This run uses the IHP SG13G2 PDK with a modified .lib file. The gates' delay, capacitance and power values were changed, so the results differ from those of the original IHP SG13G2. The other PDK files (.lef, .gds, wire RC) are unchanged.

<file path="src/rtl/csv_acc_resolve.sv">
// Carry-save accumulator: folds (sum, carry) terms with 4:2 compression, then
// resolves AS+AC through a CHUNK-bit-per-cycle carry-propagate adder.
module csv_acc_resolve #(
  parameter int WIDTH = 16,
  parameter int ACC_W = 24,  // must be >= WIDTH and a multiple of CHUNK
  parameter int CHUNK = 8
) (
  input  logic             clk_i,
  input  logic             rst_ni,
  input  logic             in_valid_i,
  output logic             in_ready_o,
  input  logic [WIDTH-1:0] in_s_i,
  input  logic [WIDTH-1:0] in_c_i,
  input  logic             in_last_i,
  output logic             out_valid_o,
  input  logic             out_ready_i,
  output logic [ACC_W-1:0] out_sum_o,
  output logic [7:0]       out_count_o
);

  localparam int NCH   = ACC_W / CHUNK;
  localparam int IDX_W = (NCH > 1) ? $clog2(NCH) : 1;
  localparam logic [IDX_W-1:0] LAST_IDX = IDX_W'(NCH - 1);

  typedef enum logic [1:0] {ACCUM, RESOLVE, OUTPUT} state_e;

  typedef struct packed {
    logic [ACC_W-1:0] s;
    logic [ACC_W-1:0] c;
  } csv_t;

  state_e           state_q, state_d;
  logic             live_q;
  csv_t             acc_q, cmp1, cmp2;
  logic [ACC_W-1:0] res_q;
  logic [IDX_W-1:0] idx_q;
  logic             cy_q;
  logic [7:0]       cnt_q;
  logic [ACC_W-1:0] ts, tc;
  logic [CHUNK-1:0] ca, cb, csum;
  logic             cout;
  logic             accept, last_chunk;

  assign ts = ACC_W'(in_s_i);
  assign tc = ACC_W'(in_c_i);

  // Two 3:2 layers form the 4:2 compressor; the left shift drops carries past ACC_W-1.
  always_comb begin
    cmp1.s = acc_q.s ^ acc_q.c ^ ts;
    cmp1.c = ((acc_q.s & acc_q.c) | (acc_q.s & ts) | (acc_q.c & ts)) << 1;
    cmp2.s = cmp1.s ^ cmp1.c ^ tc;
    cmp2.c = ((cmp1.s & cmp1.c) | (cmp1.s & tc) | (cmp1.c & tc)) << 1;
  end

  assign ca = acc_q.s[idx_q*CHUNK +: CHUNK];
  assign cb = acc_q.c[idx_q*CHUNK +: CHUNK];
  assign {cout, csum} = {1'b0, ca} + {1'b0, cb} + {{CHUNK{1'b0}}, cy_q};

  assign accept     = in_valid_i & in_ready_o;
  assign last_chunk = (idx_q == LAST_IDX);

  always_comb begin
    state_d     = state_q;
    in_ready_o  = 1'b0;
    out_valid_o = 1'b0;
    out_sum_o   = '0;
    out_count_o = '0;
    case (state_q)
      ACCUM: begin
        // live_q holds ready low until the first edge after reset release
        in_ready_o = live_q;
        if (accept && in_last_i) state_d = RESOLVE;
      end
      RESOLVE: if (last_chunk) state_d = OUTPUT;
      OUTPUT: begin
        out_valid_o = 1'b1;
        out_sum_o   = res_q;
        out_count_o = cnt_q;
        if (out_ready_i) state_d = ACCUM;
      end
      default: state_d = ACCUM;
    endcase
  end

  always_ff @(posedge clk_i or negedge rst_ni) begin
    if (!rst_ni) begin
      state_q <= ACCUM;
      live_q  <= 1'b0;
      acc_q   <= '0;
      res_q   <= '0;
      idx_q   <= '0;
      cy_q    <= 1'b0;
      cnt_q   <= '0;
    end else begin
      state_q <= state_d;
      live_q  <= 1'b1;
      case (state_q)
        ACCUM: if (accept) begin
          acc_q <= cmp2;
          if (cnt_q != 8'hFF) cnt_q <= cnt_q + 8'd1;
        end
        RESOLVE: begin
          res_q[idx_q*CHUNK +: CHUNK] <= csum;
          cy_q  <= cout;
          idx_q <= last_chunk ? '0 : idx_q + 1'b1;
        end
        OUTPUT: if (out_ready_i) begin
          acc_q <= '0;
          res_q <= '0;
          cnt_q <= '0;
          idx_q <= '0;
          cy_q  <= 1'b0;
        end
        default: ;
      endcase
    end
  end

endmodule

</file>
<file path="config.mk">
export PLATFORM = ihp-sg13g2
export DESIGN_NAME = csv_acc_resolve
export DESIGN_NICKNAME = d
export VERILOG_FILES = /design/src/rtl/csv_acc_resolve.sv
export SDC_FILE = /design/constraint.sdc
export NUM_CORES = 1
export LEC_CHECK = 0
export ABC_CLOCK_PERIOD_IN_PS = 1800
export BUFFER_PORTS_ARGS = -buffer_cell sg13g2_buf_1
export CAP_MARGIN = 0
export CORE_MARGIN = 22
export CORE_UTILIZATION = 60
export CTS_CLUSTER_DIAMETER = 40
export DETAILED_ROUTE_END_ITERATION = 12
export LIB_FILES = /design/modified/sg13g2_stdcell_typ_1p20V_25C.lib
export PLACE_DENSITY = 0.83
export SKIP_LAST_GASP = 1
export SLEW_MARGIN = 10
export SYNTH_ARGS = -nofsm -noshare
export SYNTH_HDL_FRONTEND = slang
export SYNTH_SLANG_ARGS = --single-unit
</file>
<file path="constraint.sdc">
create_clock -name clk_i -period 1.8 [get_ports clk_i]
set_input_delay 0.18 -clock clk_i [delete_from_list [all_inputs] [get_ports clk_i]]
set_output_delay 0.18 -clock clk_i [all_outputs]
set_load 0.05 [all_outputs]
</file>
<file path="ihp-sg13g2_excerpts/config.mk">
# Excerpt of ihp-sg13g2/config.mk
# The design's config.mk overrides what is set with ?=.
export DONT_USE_CELLS += \
sg13g2_lgcp_1 \
sg13g2_sighold \
sg13g2_slgcp_1 \
sg13g2_dfrbp_2
export IO_PLACER_V ?= Metal2
export IO_PLACER_H ?= Metal3
export MIN_ROUTING_LAYER    ?= Metal2
export MAX_ROUTING_LAYER    ?= Metal5
</file>
<file path="ihp-sg13g2_excerpts/tech.lef">
# Excerpt of ihp-sg13g2/lef/sg13g2_tech.lef
LAYER Metal1
  TYPE ROUTING ;
  DIRECTION HORIZONTAL ;
  PITCH 0.42 ;
  WIDTH 0.16 ;
END Metal1
LAYER Metal2
  TYPE ROUTING ;
  DIRECTION VERTICAL ;
  PITCH 0.48 ;
  WIDTH 0.20 ;
END Metal2
LAYER Metal3
  TYPE ROUTING ;
  DIRECTION HORIZONTAL ;
  PITCH 0.42 ;
  WIDTH 0.20 ;
END Metal3
LAYER Metal4
  TYPE ROUTING ;
  DIRECTION VERTICAL ;
  PITCH 0.48 ;
  WIDTH 0.20 ;
END Metal4
LAYER Metal5
  TYPE ROUTING ;
  DIRECTION HORIZONTAL ;
  PITCH 0.42 ;
  WIDTH 0.20 ;
END Metal5
# Excerpt of ihp-sg13g2/lef/sg13g2_stdcell.lef
SITE CoreSite
  CLASS CORE ;
  SIZE 0.48 BY 3.78 ;
END CoreSite
</file>
<file path="ihp-sg13g2_excerpts/setRC.tcl">
# Excerpt of ihp-sg13g2/setRC.tcl
# kohm/um and pF/um, for estimates until the routed wires are extracted.
set_layer_rc -layer Metal2 -resistance 2.53519E-03 -capacitance 1.69121E-04
set_layer_rc -layer Metal3 -resistance 1.54329E-03 -capacitance 1.82832E-04
set_layer_rc -layer Metal4 -resistance 6.31424E-04 -capacitance 1.66454E-04
set_layer_rc -layer Metal5 -resistance 6.84051E-04 -capacitance 8.57431E-05
set_wire_rc -signal -resistance 2.07259E-03 -capacitance 1.73072E-04
set_wire_rc -clock -resistance 2.48603E-03 -capacitance 1.44812E-04
</file>
<file path="ihp-sg13g2_excerpts/modified/cells.lib">
/* modified .lib (not the original values) */
/* Excerpt of the modified library that the flow read. It holds, for a selection of cell families,
   the type with the most instances after synthesis (run 1). Some cells of the worst setup path
   after synthesis (run 1) are included. Delay tables are given for some arcs of that path, cut to
   the rows and columns near its slews and loads. Of an arc's conditions, only those that set its
   delay on the path are kept. Further tables are examples, with their first few index points only.
   Everything else is left out. */
/* /design/modified/sg13g2_stdcell_typ_1p20V_25C.lib (modified) */
library (sg13g2_stdcell_typ_1p20V_25C) {
  delay_model : table_lookup;
  capacitive_load_unit (1,pf);
  leakage_power_unit : "1pW";
  time_unit : "1ns";
  voltage_unit : "1V";
  input_threshold_pct_fall : 50;
  input_threshold_pct_rise : 50;
  nom_voltage : 1.2;
  output_threshold_pct_fall : 50;
  output_threshold_pct_rise : 50;
  slew_lower_threshold_pct_fall : 20;
  slew_lower_threshold_pct_rise : 20;
  slew_upper_threshold_pct_fall : 80;
  slew_upper_threshold_pct_rise : 80;
  power_lut_template (POWER_7x7ds1) {
    variable_1 : input_transition_time;
    variable_2 : total_output_net_capacitance;
  }
  lu_table_template (TIMING_DELAY_7x7ds1) {
    variable_1 : input_net_transition;
    variable_2 : total_output_net_capacitance;
  }
  power_lut_template (passive_POWER_7x1ds1) {
    variable_1 : input_transition_time;
  }
  cell (sg13g2_a21oi_1) {
    area : 9.072;
    cell_leakage_power : 42.3565;
    pin (Y) {
      direction : "output";
      function : "!((A1*A2)+B1)";
      max_capacitance : 0.3;
    }
    pin (A1) {
      direction : "input";
      capacitance : 0.00346601;
    }
    pin (A2) {
      direction : "input";
      capacitance : 0.00350691;
    }
    pin (B1) {
      direction : "input";
      capacitance : 0.00331003;
    }
  }
  cell (sg13g2_a221oi_1) {
    area : 14.5152;
    pin (Y) {
      direction : "output";
      function : "!((A1*A2)+(B1*B2)+C1)";
      max_capacitance : 0.3;
      timing () {
        related_pin : "A1";
        timing_sense : negative_unate;
        timing_type : combinational;
        when : "(A2 * B1 * !B2 * !C1)";
        cell_rise (TIMING_DELAY_7x7ds1) {
          index_1 ("0.0186, 0.0966, 0.174");
          index_2 ("0.001, 0.0234");
          values ( \
            "0.11213, 0.322718", \
            "0.141894, 0.35469", \
            "0.162552, 0.378791" \
          );
        }
      }
    }
    pin (A1) {
      direction : "input";
      capacitance : 0.00341153;
    }
    pin (A2) {
      direction : "input";
      capacitance : 0.00345284;
    }
    pin (B1) {
      direction : "input";
      capacitance : 0.00336321;
    }
    pin (B2) {
      direction : "input";
      capacitance : 0.00347368;
    }
    pin (C1) {
      direction : "input";
      capacitance : 0.00328429;
    }
  }
  cell (sg13g2_and2_1) {
    area : 9.072;
    cell_leakage_power : 56.4201;
    pin (X) {
      direction : "output";
      function : "(A*B)";
      max_capacitance : 0.3;
      timing () {
        related_pin : "A";
        timing_sense : positive_unate;
        timing_type : combinational;
        cell_rise (TIMING_DELAY_7x7ds1) {
          index_1 ("0.0186, 0.0966");
          index_2 ("0.001, 0.0234, 0.039");
          values ( \
            "0.0603307, 0.122925, 0.162694", \
            "0.0896234, 0.153103, 0.192804" \
          );
        }
      }
    }
    pin (A) {
      direction : "input";
      capacitance : 0.00249171;
    }
    pin (B) {
      direction : "input";
      capacitance : 0.0024854;
    }
  }
  cell (sg13g2_buf_1) {
    area : 7.2576;
    cell_leakage_power : 83.8409;
    pin (X) {
      direction : "output";
      function : "A";
      max_capacitance : 0.3;
    }
    pin (A) {
      direction : "input";
      capacitance : 0.00251236;
    }
  }
  cell (sg13g2_buf_16) {
    area : 45.36;
    pin (X) {
      direction : "output";
      function : "A";
      max_capacitance : 4.8;
      timing () {
        related_pin : "A";
        timing_sense : positive_unate;
        timing_type : combinational;
        cell_rise (TIMING_DELAY_7x7ds1) {
          index_1 ("0.0186, 0.0966");
          index_2 ("0.001, 0.3744, 0.624");
          values ( \
            "0.0481339, 0.11175, 0.149643", \
            "0.0805046, 0.145147, 0.18296" \
          );
        }
      }
    }
    pin (A) {
      direction : "input";
      capacitance : 0.0189254;
    }
  }
  cell (sg13g2_dfrbpq_1) {
    area : 48.9888;
    cell_leakage_power : 311.415;
    pin (Q) {
      direction : "output";
      function : "IQ";
      max_capacitance : 0.3;
      timing () {
        related_pin : "CLK";
        timing_sense : non_unate;
        timing_type : rising_edge;
        cell_rise (TIMING_DELAY_7x7ds1) {
          index_1 ("0.0186, 0.0966");
          index_2 ("0.001, 0.0234");
          values ( \
            "0.157875, 0.223772", \
            "0.195822, 0.262299" \
          );
        }
      }
    }
    pin (CLK) {
      direction : "input";
      capacitance : 0.00232653;
      internal_power () {
        rise_power (passive_POWER_7x1ds1) {
          index_1 ("0.0186, 0.0966, 0.174");
          values ( \
            "0.00817463, 0.00788877, 0.00790831" \
          );
        }
      }
    }
    pin (D) {
      direction : "input";
      capacitance : 0.00119248;
    }
    pin (RESET_B) {
      direction : "input";
      capacitance : 0.00427279;
    }
    ff (IQ,IQN) {
      clear : "RESET_B'";
      clocked_on : "CLK";
      next_state : "D";
    }
  }
  cell (sg13g2_inv_1) {
    area : 5.4432;
    cell_leakage_power : 30.2415;
    pin (Y) {
      direction : "output";
      function : "!(A)";
      max_capacitance : 0.3;
      timing () {
        related_pin : "A";
        timing_sense : negative_unate;
        timing_type : combinational;
        cell_rise (TIMING_DELAY_7x7ds1) {
          index_1 ("0.0186, 0.0966");
          index_2 ("0.001, 0.0234");
          values ( \
            "0.0195365, 0.0806521", \
            "0.0378417, 0.12101" \
          );
        }
      }
    }
    pin (A) {
      direction : "input";
      capacitance : 0.00298215;
    }
  }
  cell (sg13g2_mux2_1) {
    area : 18.144;
    cell_leakage_power : 128.096;
    pin (X) {
      direction : "output";
      function : "(!S*A0)+(S*A1)";
      max_capacitance : 0.3;
      timing () {
        related_pin : "S";
        timing_sense : negative_unate;
        timing_type : combinational;
        when : "(A0 * !A1)";
        cell_fall (TIMING_DELAY_7x7ds1) {
          index_1 ("0.0186, 0.0966");
          index_2 ("0.001, 0.0234");
          values ( \
            "0.11643, 0.171935", \
            "0.144473, 0.199917" \
          );
        }
      }
    }
    pin (A0) {
      direction : "input";
      capacitance : 0.00250249;
    }
    pin (A1) {
      direction : "input";
      capacitance : 0.00259615;
    }
    pin (S) {
      direction : "input";
      capacitance : 0.00454528;
    }
  }
  cell (sg13g2_nand2_1) {
    area : 7.2576;
    cell_leakage_power : 34.1232;
    pin (Y) {
      direction : "output";
      function : "!(A*B)";
      max_capacitance : 0.3;
    }
    pin (A) {
      direction : "input";
      capacitance : 0.00314566;
    }
    pin (B) {
      direction : "input";
      capacitance : 0.00324615;
    }
  }
  cell (sg13g2_nand2_2) {
    area : 10.8864;
    pin (Y) {
      direction : "output";
      function : "!(A*B)";
      max_capacitance : 0.6;
      timing () {
        related_pin : "A";
        timing_sense : negative_unate;
        timing_type : combinational;
        cell_fall (TIMING_DELAY_7x7ds1) {
          index_1 ("0.3294, 0.6408, 1.263");
          index_2 ("0.001, 0.0468, 0.078");
          values ( \
            "0.10229, 0.351639, 0.463539", \
            "0.133117, 0.46462, 0.606668", \
            "0.176564, 0.627057, 0.813535" \
          );
        }
      }
    }
    pin (A) {
      direction : "input";
      capacitance : 0.00609487;
    }
    pin (B) {
      direction : "input";
      capacitance : 0.00622731;
    }
  }
  cell (sg13g2_nor2_1) {
    area : 7.2576;
    cell_leakage_power : 41.4618;
    pin (Y) {
      direction : "output";
      function : "!(A+B)";
      max_capacitance : 0.3;
      timing () {
        related_pin : "A";
        timing_sense : negative_unate;
        timing_type : combinational;
        cell_rise (TIMING_DELAY_7x7ds1) {
          index_1 ("0.0186, 0.0966");
          index_2 ("0.001, 0.0234, 0.039");
          values ( \
            "0.0528544, 0.217875, 0.330997", \
            "0.0826694, 0.25709, 0.370592" \
          );
        }
      }
    }
    pin (A) {
      direction : "input";
      capacitance : 0.00264539;
    }
    pin (B) {
      direction : "input";
      capacitance : 0.00253958;
    }
  }
  cell (sg13g2_o21ai_1) {
    area : 9.072;
    cell_leakage_power : 70.9184;
    pin (Y) {
      direction : "output";
      function : "!((A1+A2)*B1)";
      max_capacitance : 0.3;
      timing () {
        related_pin : "A2";
        timing_sense : negative_unate;
        timing_type : combinational;
        cell_rise (TIMING_DELAY_7x7ds1) {
          index_1 ("0.0966, 0.174");
          index_2 ("0.001, 0.0234");
          values ( \
            "0.0940502, 0.269631", \
            "0.11614, 0.306871" \
          );
        }
      }
      internal_power () {
        related_pin : "B1";
        rise_power (POWER_7x7ds1) {
          index_1 ("0.0186, 0.0966");
          index_2 ("0.001, 0.0234");
          values ( \
            "0.000880331, 0.00114729", \
            "0.000800608, 0.0010246" \
          );
        }
      }
    }
    pin (A1) {
      direction : "input";
      capacitance : 0.00306811;
    }
    pin (A2) {
      direction : "input";
      capacitance : 0.00303995;
    }
    pin (B1) {
      direction : "input";
      capacitance : 0.00292076;
    }
  }
  cell (sg13g2_or4_1) {
    area : 14.5152;
    cell_leakage_power : 73.2243;
    pin (X) {
      direction : "output";
      function : "(A+B+C+D)";
      max_capacitance : 0.3;
      timing () {
        related_pin : "A";
        timing_sense : positive_unate;
        timing_type : combinational;
        cell_rise (TIMING_DELAY_7x7ds1) {
          index_1 ("0.0186, 0.0966");
          index_2 ("0.001, 0.0234, 0.039");
          values ( \
            "0.0709275, 0.144051, 0.190445", \
            "0.116162, 0.189124, 0.235534" \
          );
        }
      }
    }
    pin (A) {
      direction : "input";
      capacitance : 0.0031313;
    }
    pin (B) {
      direction : "input";
      capacitance : 0.00302155;
    }
    pin (C) {
      direction : "input";
      capacitance : 0.00298191;
    }
    pin (D) {
      direction : "input";
      capacitance : 0.00288257;
    }
  }
  cell (sg13g2_tiehi) {
    area : 7.2576;
    cell_leakage_power : 40.0656;
    pin (L_HI) {
      direction : "output";
      function : "1";
    }
  }
  cell (sg13g2_xnor2_1) {
    area : 14.5152;
    cell_leakage_power : 89.5928;
    pin (Y) {
      direction : "output";
      function : "!(A^B)";
      max_capacitance : 0.3;
      timing () {
        related_pin : "A";
        timing_sense : non_unate;
        timing_type : combinational;
        cell_rise (TIMING_DELAY_7x7ds1) {
          index_1 ("0.0186, 0.0966");
          index_2 ("0.001, 0.0234");
          values ( \
            "0.0728908, 0.249796", \
            "0.109797, 0.292901" \
          );
        }
      }
      internal_power () {
        related_pin : "B";
        rise_power (POWER_7x7ds1) {
          index_1 ("0.0186, 0.0966");
          index_2 ("0.001, 0.0234");
          values ( \
            "0.00453416, 0.00451531", \
            "0.00434196, 0.00443182" \
          );
        }
      }
    }
    pin (A) {
      direction : "input";
      capacitance : 0.00674615;
    }
    pin (B) {
      direction : "input";
      capacitance : 0.00610597;
    }
  }
}
</file>
The following results are with the modified .lib, not the original.
* Yosys cells after proc, flatten, opt, wreduce, memory -nomap -nowiden
Index checks and enable logic that the tools add are counted.
W data, S select, Z words.
** Storage, ports and cells
- Bits in registers :: 86
- Input port bits :: 37
** Operators by class
- Bitwise gates (word level) :: 15
- Shift operators :: 4
- Add/sub/neg operators :: 5
- Equal/unequal tests :: 9
- Mux-type cells :: 22
- Reductions and logical operators :: 8
** Operator list (count)
- $mux W48 :: 2
- $pmux W48 S2 :: 1
- $and A23 B16 Y23 :: 4
- $or A23 B23 Y23 :: 4
- $mux W24 :: 2
- $pmux W24 S2 :: 1
- $shiftx A24 B6 Y8 :: 2
- $xor A24 B16 Y24 :: 2
- $xor A24 B24 Y24 :: 2
- $and A23 B23 Y23 :: 2
- $neg A5 Y34 :: 1
- $shift A8 B34 Y24 const A :: 1
- $shiftx A8 B34 Y24 :: 1
- $mux W8 :: 4
- $bwmux W24 :: 1
- $pmux W8 S2 :: 1
- $ne A2 B2 Y1 const B :: 5
- $add A8 B8 Y9 :: 1
- $add A9 B1 Y9 :: 1
- $add A8 B1 Y8 const B :: 1
- $mux W2 :: 4
- $ne A8 B8 Y1 const B :: 1
- $pmux W2 S3 :: 1
- $reduce_and A3 Y1 :: 2
- other kinds (12) :: 16

* Logic depth before layout (Yosys ltp)
Gate-level depths: netlist (run 1).
- Depth in word-level cells :: 8
- Mapped depth :: 12
- Gate-level depth less buffers :: 7

* Worst setup path before layout (run 1)
No wires, ideal clock.
- Kind :: register to register
- From :: reg idx_q[1]
- To :: reg res_q[15]
- Slack :: 0.276 ns
- Cell stages (with the launch flop) :: 10
- Clock period less this slack :: 1.524 ns
- Buffers on the path :: 2
- Data arrival time :: 1.397 ns
- Cells stage by stage :: dfrbpq_1 > buf_16 > buf_8 > mux2_1 > a22oi_1 > a22oi_1 > a221oi_1 > nand2_2 > o21ai_1 > o21ai_1
** Between the ends
- Longest elaborated chain between the ends :: 6
** Ends and longest elaborated chain
- start: declaration :: RTL line 36 : logic [IDX_W-1:0] idx_q;
- start signal: assignment :: RTL line 105 : idx_q <= last_chunk ? '0 : idx_q + 1'b1;
- $shiftx A24 B6 Y8, on equally long branches :: RTL line 55, 56
- $add A8 B8 Y9 :: RTL line 57 : assign {cout, csum} = {1'b0, ca} + {1'b0, cb} + {{CHUNK{1'b0}}, cy_q};
- $add A9 B1 Y9 :: RTL line 57
- $shiftx A8 B34 Y24 :: RTL line 103 : res_q[idx_q*CHUNK +: CHUNK] <= csum;
- $bwmux W24 * :: RTL line 103
- $pmux W24 S2 * :: RTL line 97 : case (state_q)
- end signal: indexed assignment :: RTL line 103
- end: declaration :: RTL line 35 : logic [ACC_W-1:0] res_q;
Every way passes the cells marked *; elsewhere a longest branch is shown, timed or not.
A chain may end at the register's enable or synchronous reset.

* Worst setup path in the final report (run 1)
- From :: reg idx_q[1]
- To :: reg res_q[21]
The elaborated chain is that of the path after synthesis.

* Cells and area after synthesis (run 1), for the excerpt's cell types
** Instances and area
- dfrbpq_1 :: count 85, area of all instances 4164.0 um^2
- o21ai_1 :: count 80, area of all instances 725.8 um^2
- nor2_1 :: count 72, area of all instances 522.5 um^2
- xnor2_1 :: count 67, area of all instances 972.5 um^2
- nand2_1 :: count 56, area of all instances 406.4 um^2
- and2_1 :: count 40, area of all instances 362.9 um^2
- a21oi_1 :: count 38, area of all instances 344.7 um^2
- buf_1 :: count 30, area of all instances 217.7 um^2
- mux2_1 :: count 13, area of all instances 235.9 um^2
- inv_1 :: count 8, area of all instances 43.5 um^2
- buf_16 :: count 2, area of all instances 90.7 um^2
- or4_1 :: count 2, area of all instances 29.0 um^2
- a221oi_1 :: count 1, area of all instances 14.5 um^2
- nand2_2 :: count 1, area of all instances 10.9 um^2
- tiehi :: count 1, area of all instances 7.3 um^2
- types not in the excerpt (21) :: count 176, area of all instances 2004.2 um^2
- all cells :: count 672, area of all instances 10152.7 um^2

* Cell delays on the worst setup path before layout (run 1)
No wires, ideal clock.
** Start of the path
- Kind :: register to register
- Clock arrival at the launching flip-flop :: 0.0000 ns
** Arcs
- dfrbpq_1 :: pins CLK->Q, edges rise->rise, input slew 0.0000 ns, fanout 1, load 0.0192 pF, cell delay 0.2024 ns
- buf_16 :: pins A->X, edges rise->rise, input slew 0.0880 ns, fanout 9, load 0.0468 pF, cell delay 0.0849 ns
- buf_8 :: pins A->X, edges rise->rise, input slew 0.0246 ns, fanout 10, load 0.0373 pF, cell delay 0.0628 ns
- mux2_1 :: pins S->X, edges rise->fall, input slew 0.0276 ns, fanout 1, load 0.0033 pF, cell delay 0.1255 ns
- a22oi_1 :: pins B1->Y, edges fall->rise, input slew 0.0314 ns, fanout 3, load 0.0137 pF, cell delay 0.1442 ns
- a22oi_1 :: pins B1->Y, edges rise->fall, input slew 0.1609 ns, fanout 3, load 0.0090 pF, cell delay 0.1261 ns
- a221oi_1 :: pins A1->Y, edges fall->rise, input slew 0.1098 ns, fanout 5, load 0.0200 pF, cell delay 0.3259 ns
- nand2_2 :: pins A->Y, edges rise->fall, input slew 0.3298 ns, fanout 3, load 0.0086 pF, cell delay 0.1438 ns
- o21ai_1 :: pins A2->Y, edges fall->rise, input slew 0.1128 ns, fanout 1, load 0.0032 pF, cell delay 0.1163 ns
- o21ai_1 :: pins A2->Y, edges rise->fall, input slew 0.0878 ns, fanout 1, load 0.0012 pF, cell delay 0.0652 ns
** At the end point
- Data arrival time :: 1.3969 ns
- Data required time :: 1.6730 ns
- Slack :: 0.2761 ns

The following results are with the modified .lib, not the original.
==> results of run 1 <==
## critical path: stages (launching register included)
cell      delay (ns)
dfrbpq_1        0.27
buf_2           0.14
mux2_2          0.16
mux2_1          0.14
nor2_1          0.14
o21ai_1         0.10
buf_2           0.09
and3_1          0.13
nor4_1          0.22
nand3b_1        0.16
## stage by stage
| stage | instance area, um^2 | TNS, ns | hold slack, ns | power, mW | util, % |
|---|---|---|---|---|---|
| after global placement | 10700 | 0 | 0.274 | 5.55 | 64.0 |
| after CTS | 11100 | 0 | 0.0475 | 6.81 | 66.8 |
| after global routing | 11200 | -0.00211 | 0.0465 | 7.40 | 67.4 |
| final | 11200 | 0 | 0.0575 | 6.92 | 67.4 |
| after detailed placement | 10700 | 0 | 0.296 | 5.74 | 64.0 |
| after floorplan | 10200 | 0 | 0.259 | 5.09 | - |
## logic make-up (layout without fill, tap and decap cells)
logic type / after synthesis / after routing / synth area share, %
buf+inv: 55 / 181 / 5.27
compound gates: 161 / 161 / 15.6
mux: 20 / 20 / 3.70
flops: 85 / 85 / 41.0
other cells: 1 / 1 / 0.0715
xor+xnor: 91 / 91 / 13.0
simple gates: 259 / 259 / 21.3
## registers in the layout (all words and copies together) (netlist names)
signal   cells
acc_q       47
res_q       24
cnt_q        8
live_q       1
idx_q        2
state_q      2
cy_q         1
## cell usage in the layout (no fill, tap or decap), types with 2 or more instances in the layout
cell / netlist / final
nand4_1: 3 / 3
a21o_1: 23 / 23
or4_1: 2 / 2
a21oi_1: 38 / 38
buf_2: 10 / 19
mux2_2: 7 / 7
xor2_1: 24 / 24
mux2_1: 13 / 13
and2_1: 40 / 40
nand2b_1: 11 / 11
nor2_2: 2 / 2
nor3_1: 25 / 24
nand3_1: 32 / 32
buf_1: 30 / 136
or2_1: 2 / 2
nor2b_1: 5 / 5
nor4_1: 2 / 2
nand2_1: 56 / 56
xnor2_1: 67 / 67
o21ai_1: 80 / 80
dfrbpq_1: 85 / 85
and3_1: 2 / 2
nor2_1: 72 / 72
inv_1: 8 / 8
a22oi_1: 19 / 19
buf_8: 3 / 16
## area by class of cell
class / instances / area, um^2 / share of cell area [%]
clock buffer: 28 / 472 / 4.20
inverter: 9 / 50.8 / 0.452
multi-input combinational: 531 / 5450 / 48.6
sequential: 85 / 4160 / 37.1
tie: 1 / 7.26 / 0.0646
timing repair buffer: 144 / 1080 / 9.62
## metal layers
metal,vias up,track usage (%),share of wire [%]
Metal5,-,0,0
Metal4,0,0.835,6.3
Metal3,183,12.4,41
Metal2,2252,23.0,53
Metal1,2589,-,-
## power by group
group / total [mW] / switching, mW / internal (mW)
clock network: 1.05 / 0.477 / 0.575
registers: 3.04 / 0.493 / 2.55
logic: 2.83 / 1.88 / 0.943
## path summary, 6_finish.rpt
path                             startpoint    endpoint  slack, ns  depth (start not counted)
worst max-delay path               idx_q[1]   res_q[21]       0.11                          9
worst min-delay path            out_ready_i  state_q[1]       0.06                          2
worst max register to register     idx_q[1]   res_q[21]       0.11                          9
worst min register to register   state_q[1]  state_q[0]       0.30                          1
max in group asynchronous            rst_ni    cnt_q[6]       1.19                          3
min in group asynchronous            rst_ni    acc_q[4]       0.15                          1
## timing repair
item	4_1_cts	5_1_grt
hold buffers	0	0
setup buffers	0	9
gates resized for setup	0	11
endpoints found under the setup margin	0	23
==> results.md, run 1 <==
- Outcome: finished with violations
- Failing checks: max-fanout violations
- Die X-Extent: 174 um
- Die area: 30300 um^2
- Syn nets: 709
- # DRC: 0
- Setup WS pre-CTS: 0.0668 ns
- Worst clock skew: 0.00525 ns
- Register bit total from synthesis: 85
- Crit-path max FO: 7
- Post-Route WL: 19.7 mm
- Vias in the first global route: 4872
- Startpoint types: flip-flop
- Worst Path Required: 1.97 ns
- RePlAce Congestion: 0.548
- # IOs: 71
- Setup crit end kind: flip-flop
- Synthesized cell area: 10200 um^2
- Area Overhead vs Synth: 10.6%
- Port buffer count: 70
- Synth top area cells: dfrbpq_1, xnor2_1, o21ai_1, nor2_1, nand2_1
- Routed wire length on Metal3: 8.04 mm
- Tapcells: 0
- Global-route wire length before repair: 31.1 mm
- CTS tree: built
- Root Buffer: buf_4
- Syn_area_per_cell: 15.1 um^2
- Max-fanout violation count: 1
- DR pass1 iterations: 4
- Max Freq: 591 MHz
- Area fraction of the dominant cell type after synthesis: 41.0%
- Setup ws final: 0.107 ns
- Final hold viol count: 0
- Final min period: 1.69 ns
- Final layout net count: 826
- Setup Viol. Count Final: 0
- Pin count of the biggest net entering global routing: 17
- Placeable Area: 16700 um^2
- Max-cap check violation count: 0
- Share of layout cells above drive strength 1: 6.14%
- Synth Flop Type: dfrbpq_1
- Clock slew at reported path FFs: 0.03 ns
- CP arrival: 1.86 ns
- Vias/cell: 6.30
- Metal4 wire length: 1.24 mm
- Antenna violations before repair: 0
- GRT overflow: 0
- Wire length on Metal2: 10.4 mm
- Peak VDD IR: 0.00946 V
- Routed Antenna Nets: 0
- Worst skew pair latency: 0.30 ns
- Clock Tree Buf Depth: 2
- H-tree Lvls: 4
- Worst setup path class: reg2reg
- Hold crit path type: in2reg
- Final HPWL DP: 15.8 mm
- Yosys warns: 1
- PwrDens: 616 nW/um^2
- Final period util: 94.1%
- Cells after Synth: 672
- Site Rows: 34
- Clk sinks: 85
- DR vias: 5024
- Chip height: 174 um
- Avg WL per Cell: 24.7 um
- Slew @ Worst Pin: 0.322 ns
- RSZ-0062 raised after global routing: yes
- Inserted Diodes: 0
- Count of pins over their slew limit: 0
- Fin cells: 798
- Headroom to the max-slew limit: 87.2%
- Most frequent cells after synthesis: dfrbpq_1, o21ai_1, nor2_1
- CTS buffer count: 17
- Placed cell count: 761
- Count leader, synth: dfrbpq_1
- Tot GR Track Use: 8.70%
- Sequential area share after synthesis: 41.0%
- Starting Density: 61.0%
- Starting DRT DRC Count: 323
- Leak: 261 nW
- Netlist cell types: 36
- Yosys top cell by area: dfrbpq_1
- Filler instances: 813
Note: power is estimated with default switching activity, not from simulation.
==> run 2: changes to the inputs <==
--- a/config.mk
+++ b/config.mk
@@ -9,11 +9,11 @@
 export BUFFER_PORTS_ARGS = -buffer_cell sg13g2_buf_1
 export CAP_MARGIN = 0
 export CORE_MARGIN = 22
-export CORE_UTILIZATION = 60
+export CORE_UTILIZATION = 55
 export CTS_CLUSTER_DIAMETER = 40
 export DETAILED_ROUTE_END_ITERATION = 12
 export LIB_FILES = /design/modified/sg13g2_stdcell_typ_1p20V_25C.lib
-export PLACE_DENSITY = 0.83
+export PLACE_DENSITY = 0.77
 export SKIP_LAST_GASP = 1
 export SLEW_MARGIN = 10
 export SYNTH_ARGS = -nofsm -noshare
The following results are with the modified .lib, not the original.
==> run 2 against run 1 <==
  * The run still ends with max-fanout violations unresolved
  * Non-clock buffer count fell by 2
  * First-iteration DRC count fell by 21%
  * Hold slack improved by 0.0021 ns
  * Clock power barely moved
  * Final area barely moved
  * Cell count fell by 0.25%
  * Combinational power barely moved
  * Critical path type unchanged
  * Critical endpoint unchanged
  * Highest routed layer is now Metal5
==> results.md, run 2 (synthesis results as in run 1) <==
- Buf/Inv on CP: 3 (+1)
- Setup Viol. Count Final: 0 (unchanged)
- Final hold viol count: 0 (unchanged)
- Antenna violations before repair: 0 (unchanged)
- DR pass1 iterations: 4 (unchanged)
- Worst Path Required: 1.97 ns (about the same)
- # DRC: 0 (unchanged)
- Crit-path max FO: 8 (+1)
- Clock slew at reported path FFs: 0.03 ns (about the same)
- Inserted Diodes: 0 (unchanged)
- Slew @ Worst Pin: 0.313 ns (-0.00861 ns)
- Routed wire length on Metal3: 8.16 mm (+1.5%)
- Final period util: 93.3% (-0.80 points)
- Die X-Extent: 180 um (+3.3%)
- Tapcells: 0 (unchanged)
- Worst setup path class: reg2reg
- H-tree Lvls: 4 (unchanged)
- Vias in the first global route: 4928 (+1.1%)
- Final layout net count: 824 (-0.24%)
- Avg WL per Cell: 24.3 um (-1.7%)
- DR vias: 4944 (-1.6%)
- Post-Route WL: 19.3 mm (-2.0%)
- Starting DRT DRC Count: 256 (-21%)
- RePlAce Congestion: 0.494 (-9.7%)
- Vias/cell: 6.21 (-1.3%)
- Hold crit path type: in2reg
- Chip height: 180 um (+3.3%)
- Tot GR Track Use: 8.24% (-0.46 points)
- Startpoint types: flip-flop
- Placeable Area: 17900 um^2 (+7.5%)
- Area Overhead vs Synth: 10.5% (about the same)
- Headroom to the max-slew limit: 87.5% (+0.34 points)
- Clk sinks: 85 (unchanged)
- Failing checks: max-fanout violations
- PwrDens: 613 nW/um^2 (-0.53%)
- Setup crit end kind: flip-flop
- Worst stage delay on the critical path: 0.21 ns (-0.06 ns)
- CP max stage cell: dfrbpq_1
- Max reg flops: 47 (unchanged)
- Pin count of the biggest net entering global routing: 17 (unchanged)
- Setup_tns: 0 ns (unchanged)
- Die area: 32400 um^2 (+6.8%)
- Worst skew pair latency: 0.30 ns (about the same)
- Final HPWL DP: 15.5 mm (-1.6%)
- Count of pins over their slew limit: 0 (unchanged)
- Wire length on Metal2: 10.0 mm (-4.0%)
- Most frequent cells in the layout: buf_1, dfrbpq_1, o21ai_1, nor2_1, xnor2_1
- Max-fanout violation count: 1 (unchanged)
- Final min period: 1.68 ns (-0.0145 ns)
- Top Metal Used: Metal5
- Starting Density: 56.7% (-4.3 points)
- Commonest non-fill, non-tap cell in the layout: buf_1
- # IOs: 71 (unchanged)
- Port buffer count: 70 (unchanged)
- Peak VDD IR: 0.00990 V (+4.6%)
- Worst clock skew: 0.0114 ns (+0.00617 ns)
- Clock Tree Buf Depth: 2 (unchanged)
- CP arrival: 1.85 ns (about the same)
- Leak: 314 nW (+20%)
- Cell Chain, Critical Path: buf_2 -> buf_1 -> mux2_2 -> mux2_1 -> nor2_1 -> o21ai_1 -> buf_4 -> and3_1 -> nor4_1 -> nand3b_1
- Max Freq: 596 MHz (+0.86%)
- Outcome: finished with violations
- Max-cap check violation count: 0 (unchanged)
- Top Family by Delay on Critical Path: simple AND/OR/NAND/NOR gates
- Root Buffer: buf_4
- Metal4 wire length: 1.09 mm (-12%)
- Global-route wire length before repair: 30.8 mm (-0.74%)
- GRT overflow: 0 (unchanged)
- Largest regs: acc_q (47), res_q (24), cnt_q (8)
- CTS tree: built
- Biggest register: acc_q
- CTS buffer count: 17 (unchanged)
- Final Power: 6.88 mW (-0.62%)
- Share of layout cells above drive strength 1: 5.28% (-0.86 points)
- Routed Antenna Nets: 0 (unchanged)
- Site Rows: 35 (+2.9%)
## run 2: cell types whose count changed in the layout (fill, tap and decap cells not counted)
cell / before / now
buf_1: 136 / 141
buf_4: 1 / 4
buf_2: 19 / 9
## run 2: worst reg2reg max path: stages, from the launching register on
cell and delay, ns:
dfrbpq_1 0.21, buf_2 0.12, buf_1 0.11, mux2_2 0.16, mux2_1 0.14, nor2_1 0.15, o21ai_1 0.11, buf_4 0.08
and3_1 0.12, nor4_1 0.21, nand3b_1 0.15
## run 2: metrics by stage
stage               std cells  hold slack (ns)  utilization (%)  instance area [um^2]  setup WS (ns)
floorplan                 672            0.259                -                 10200          0.276
detailed placement        757            0.287             59.4                 10600         0.0463
CTS                       785           0.0382             62.0                 11100         0.0489
global placement          757            0.287             59.4                 10600          0.156
global route              796           0.0331             62.6                 11200      -0.000241
finish                    796           0.0595             62.6                 11200          0.121
## run 2: final cells by class
type                    count  area, um^2
fillers                   932        6690
tie cells                   1        7.26
flip-flops and latches     85        4160
inverters                   9        50.8
repair buffers            142        1070
clock buffers              28         472
multi-input cells         531        5450
## run 2: timing repair
item,4_1_cts,5_1_grt
hold buffers,0,0
endpoints found under the setup margin,0,26
gates resized for setup,0,7
setup buffers,0,11
## run 2: path summary, 6_finish.rpt
check / start / endpoint / slack [ns] / cells past startpoint
min: out_ready_i / state_q[1] / 0.06 / 2
min in group asynchronous: rst_ni / idx_q[1] / 0.16 / 1
max: idx_q[1] / res_q[21] / 0.12 / 10
max reg2reg: idx_q[1] / res_q[21] / 0.12 / 10
min reg2reg: state_q[1] / state_q[0] / 0.30 / 1
max in group asynchronous: rst_ni / acc_q[9] / 1.13 / 4
## run 2: routing by layer
metal   vias to the layer above  track usage [%]
Metal1                     2593                -
Metal2                     2216             21.4
Metal3                      130             12.1
Metal4                        5            0.657
Metal5                        -                0
## run 2: power breakdown
part,switching (mW),internal [mW]
Clock,0.472,0.574
Sequential,0.473,2.55
Combinational,1.87,0.941
==> run 3: changes to the inputs <==
--- a/config.mk
+++ b/config.mk
@@ -9,11 +9,10 @@
 export BUFFER_PORTS_ARGS = -buffer_cell sg13g2_buf_1
 export CAP_MARGIN = 0
 export CORE_MARGIN = 22
-export CORE_UTILIZATION = 55
+export CORE_UTILIZATION = 35
 export CTS_CLUSTER_DIAMETER = 40
 export DETAILED_ROUTE_END_ITERATION = 12
 export LIB_FILES = /design/modified/sg13g2_stdcell_typ_1p20V_25C.lib
-export PLACE_DENSITY = 0.77
 export SKIP_LAST_GASP = 1
 export SLEW_MARGIN = 10
 export SYNTH_ARGS = -nofsm -noshare
The following results are with the modified .lib, not the original.
==> run 3 against run 2 <==
  * The flow still finishes with violations (max-fanout violations)
  * Clock skew shrank 0.0034 ns
  * Clock power grew 63%
  * Routed wire length grew 0.97%
  * Register-to-register slack lost 0.04 ns
  * Sequential share of layout area shrank 1.0 points
  * Critical endpoint is now res_q[4]
  * Highest routed layer is now Metal4
==> results.md, run 3 (synthesis results as in run 1) <==
- Worst Hold Launch: out_ready_i
- Hold crit path type: in2reg
- Pin count of the biggest net entering global routing: 17 (unchanged)
- Failing checks: max-fanout violations
- Final layout net count: 823 (-0.12%)
- Setup Viol. Count Final: 0 (unchanged)
- Metal4 wire length: 97 um (-91%)
- Tot GR Track Use: 5.80% (-2.4 points)
- Starting Density: 35.9% (-21 points)
- Global-route wire length before repair: 30.5 mm (-1.1%)
- Clock slew at reported path FFs: 0.03 ns (about the same)
- Inserted Diodes: 0 (unchanged)
- DR vias: 4732 (-4.3%)
- Filler instances: 1781 (+91%)
- PwrDens: 647 nW/um^2 (+5.5%)
- Site Rows: 44 (+26%)
- Reg2reg path depth: 10 (unchanged)
- DR pass1 iterations: 4 (unchanged)
- Placeable Area: 28300 um^2 (+58%)
- Largest regs: acc_q (47), res_q (24), cnt_q (8)
- Die area: 45900 um^2 (+42%)
- Starting DRT DRC Count: 162 (-37%)
- RePlAce Congestion: 0.517 (+4.5%)
- Hold path depth: 2 (unchanged)
- Worst setup path class: reg2reg
- Hold path endpoint: state_q[1]
- Chip height: 214 um (+19%)
- Reg-to-reg slack, setup: 0.08 ns (-0.04 ns)
- GRT overflow: 0 (unchanged)
- Tapcells: 0 (unchanged)
- Routed wire length on Metal3: 9.39 mm (+15%)
- Clk sinks: 85 (unchanged)
- Biggest register: acc_q
- Routed Antenna Nets: 0 (unchanged)
- Commonest non-fill, non-tap cell in the layout: buf_1
- Utilization after layout: 40.8% (-22 points)
- Setup crit end kind: flip-flop
- Placed Instance Area: 10700 um^2 (+0.43%)
- Leak: 745 nW (+140%)
- Max-cap check violation count: 0 (unchanged)
- Avg WL per Cell: 24.5 um (+1.1%)
- Hold slack: 0.0826 ns (+0.0231 ns)
- Headroom to the max-slew limit: 87.1% (-0.37 points)
- Die X-Extent: 214 um (+19%)
- Fin cells: 795 (-0.13%)
- Vias/cell: 5.95 (-4.2%)
- Root Buffer: buf_8
- Final min period: 1.72 ns (+0.0398 ns)
- Max-fanout violation count: 1 (unchanged)
- Worst skew pair latency: 0.27 ns (-0.03 ns)
- Max reg flops: 47 (unchanged)
- Clock Tree Buf Depth: 2 (unchanged)
- Slew @ Worst Pin: 0.322 ns (+0.00922 ns)
- # DRC: 0 (unchanged)
- Worst clock skew: 0.00804 ns (-0.00338 ns)
- Post-Route WL: 19.5 mm (+0.97%)
- Peak VDD IR: 0.00938 V (-5.3%)
- Placed cell count: 765 (+1.1%)
- Design area: 11500 um^2 (+2.8%)
- Vias in the first global route: 4887 (-0.83%)
- FF-to-FF End: res_q[4]
- Share of layout cells above drive strength 1: 4.03% (-1.3 points)
- Wire length on Metal2: 10.0 mm (+0.20%)
- Final HPWL DP: 15.6 mm (+0.44%)
- Antenna violations before repair: 0 (unchanged)
- Most frequent cells in the layout: buf_1, dfrbpq_1, o21ai_1, nor2_1, xnor2_1
- CTS buffer count: 17 (unchanged)
- Crit-path max FO: 6 (-2)
- Final hold viol count: 0 (unchanged)
- Port buffer count: 70 (unchanged)
- CP arrival: 1.87 ns (+0.02 ns)
- Crit. Startpoint: idx_q[1]
- # IOs: 71 (unchanged)
- H-tree Lvls: 4 (unchanged)
- Startpoint types: flip-flop
- Count of pins over their slew limit: 0 (unchanged)
- Worst Path Required: 1.95 ns (-0.02 ns)
- Area Overhead vs Synth: 13.5%
- Max Freq: 582 MHz (-2.3%)
- Final period util: 95.5% (+2.2 points)
- Worst R2R Start: idx_q[1]
- Outcome: finished with violations
- CTS tree: built
- # hold bufs at CTS: 0 (unchanged)
[run 3: cell count changes in the layout (fill, tap and decap cells not counted), moves of 4 or more]
cell,change
buf_1,+9
buf_16,+16
buf_2,-7
buf_4,-4
buf_8,-15
[run 3: repair_timing]
item	CTS	global route
setup buffers	0	2
setup endpoints to repair	0	14
gates resized for setup	0	1
[run 3: power by group]
part	internal, mW	switching (mW)	total, mW
combinational	0.908	1.82	2.73
sequential	2.55	0.472	3.03
clock	1.09	0.616	1.71
[run 3: cell type report]
class,count,area (um^2),share of cell area (%)
clock buffers,28,829,7.19
flip-flops and latches,85,4160,36.1
tie cells,1,7.26,0.0630
inverters,9,50.8,0.441
multi-input cells,531,5450,47.3
repair buffers,141,1030,8.91
[run 3: routing by layer]
layer	up-vias	share of wire, %	GRT usage, %
Metal4	0	0.50	0
Metal3	31	48	9.92
Metal2	2114	51	13.7
Metal5	-	0	0
Metal1	2587	-	-
[run 3: how the worst max path moves through the flow]
stage	to	slack, ns	depth (start not counted)
2_1_floorplan	res_q[15]	0.28	9
3_3_place_gp	res_q[15]	0.15	9
3_5_place_dp	res_q[4]	0.09	9
4_1_cts	out_sum_o[3]	0.03	7
5_1_grt	res_q[4]	-0.03	10
6_report	res_q[4]	0.08	10
[run 3: per-stage QoR]
step           setup TNS, ns  setup slack, ns  power (mW)
2_1_floorplan              0            0.276        5.09
4_1_cts                    0           0.0306        7.47
5_1_grt              -0.0541          -0.0277        8.01
3_3_place_gp               0            0.152        5.70
6_report                   0           0.0812        7.46
3_5_place_dp               0           0.0949        5.74
[run 3: worst max-delay path, stage by stage, from the launching register on]
cell and delay, ns:
dfrbpq_1 0.21, buf_1 0.15, mux2_2 0.18, a22oi_1 0.24, xnor2_1 0.25, buf_1 0.10, and2_1 0.06, mux2_1 0.09
nor3_1 0.14, buf_1 0.11, o21ai_1 0.07
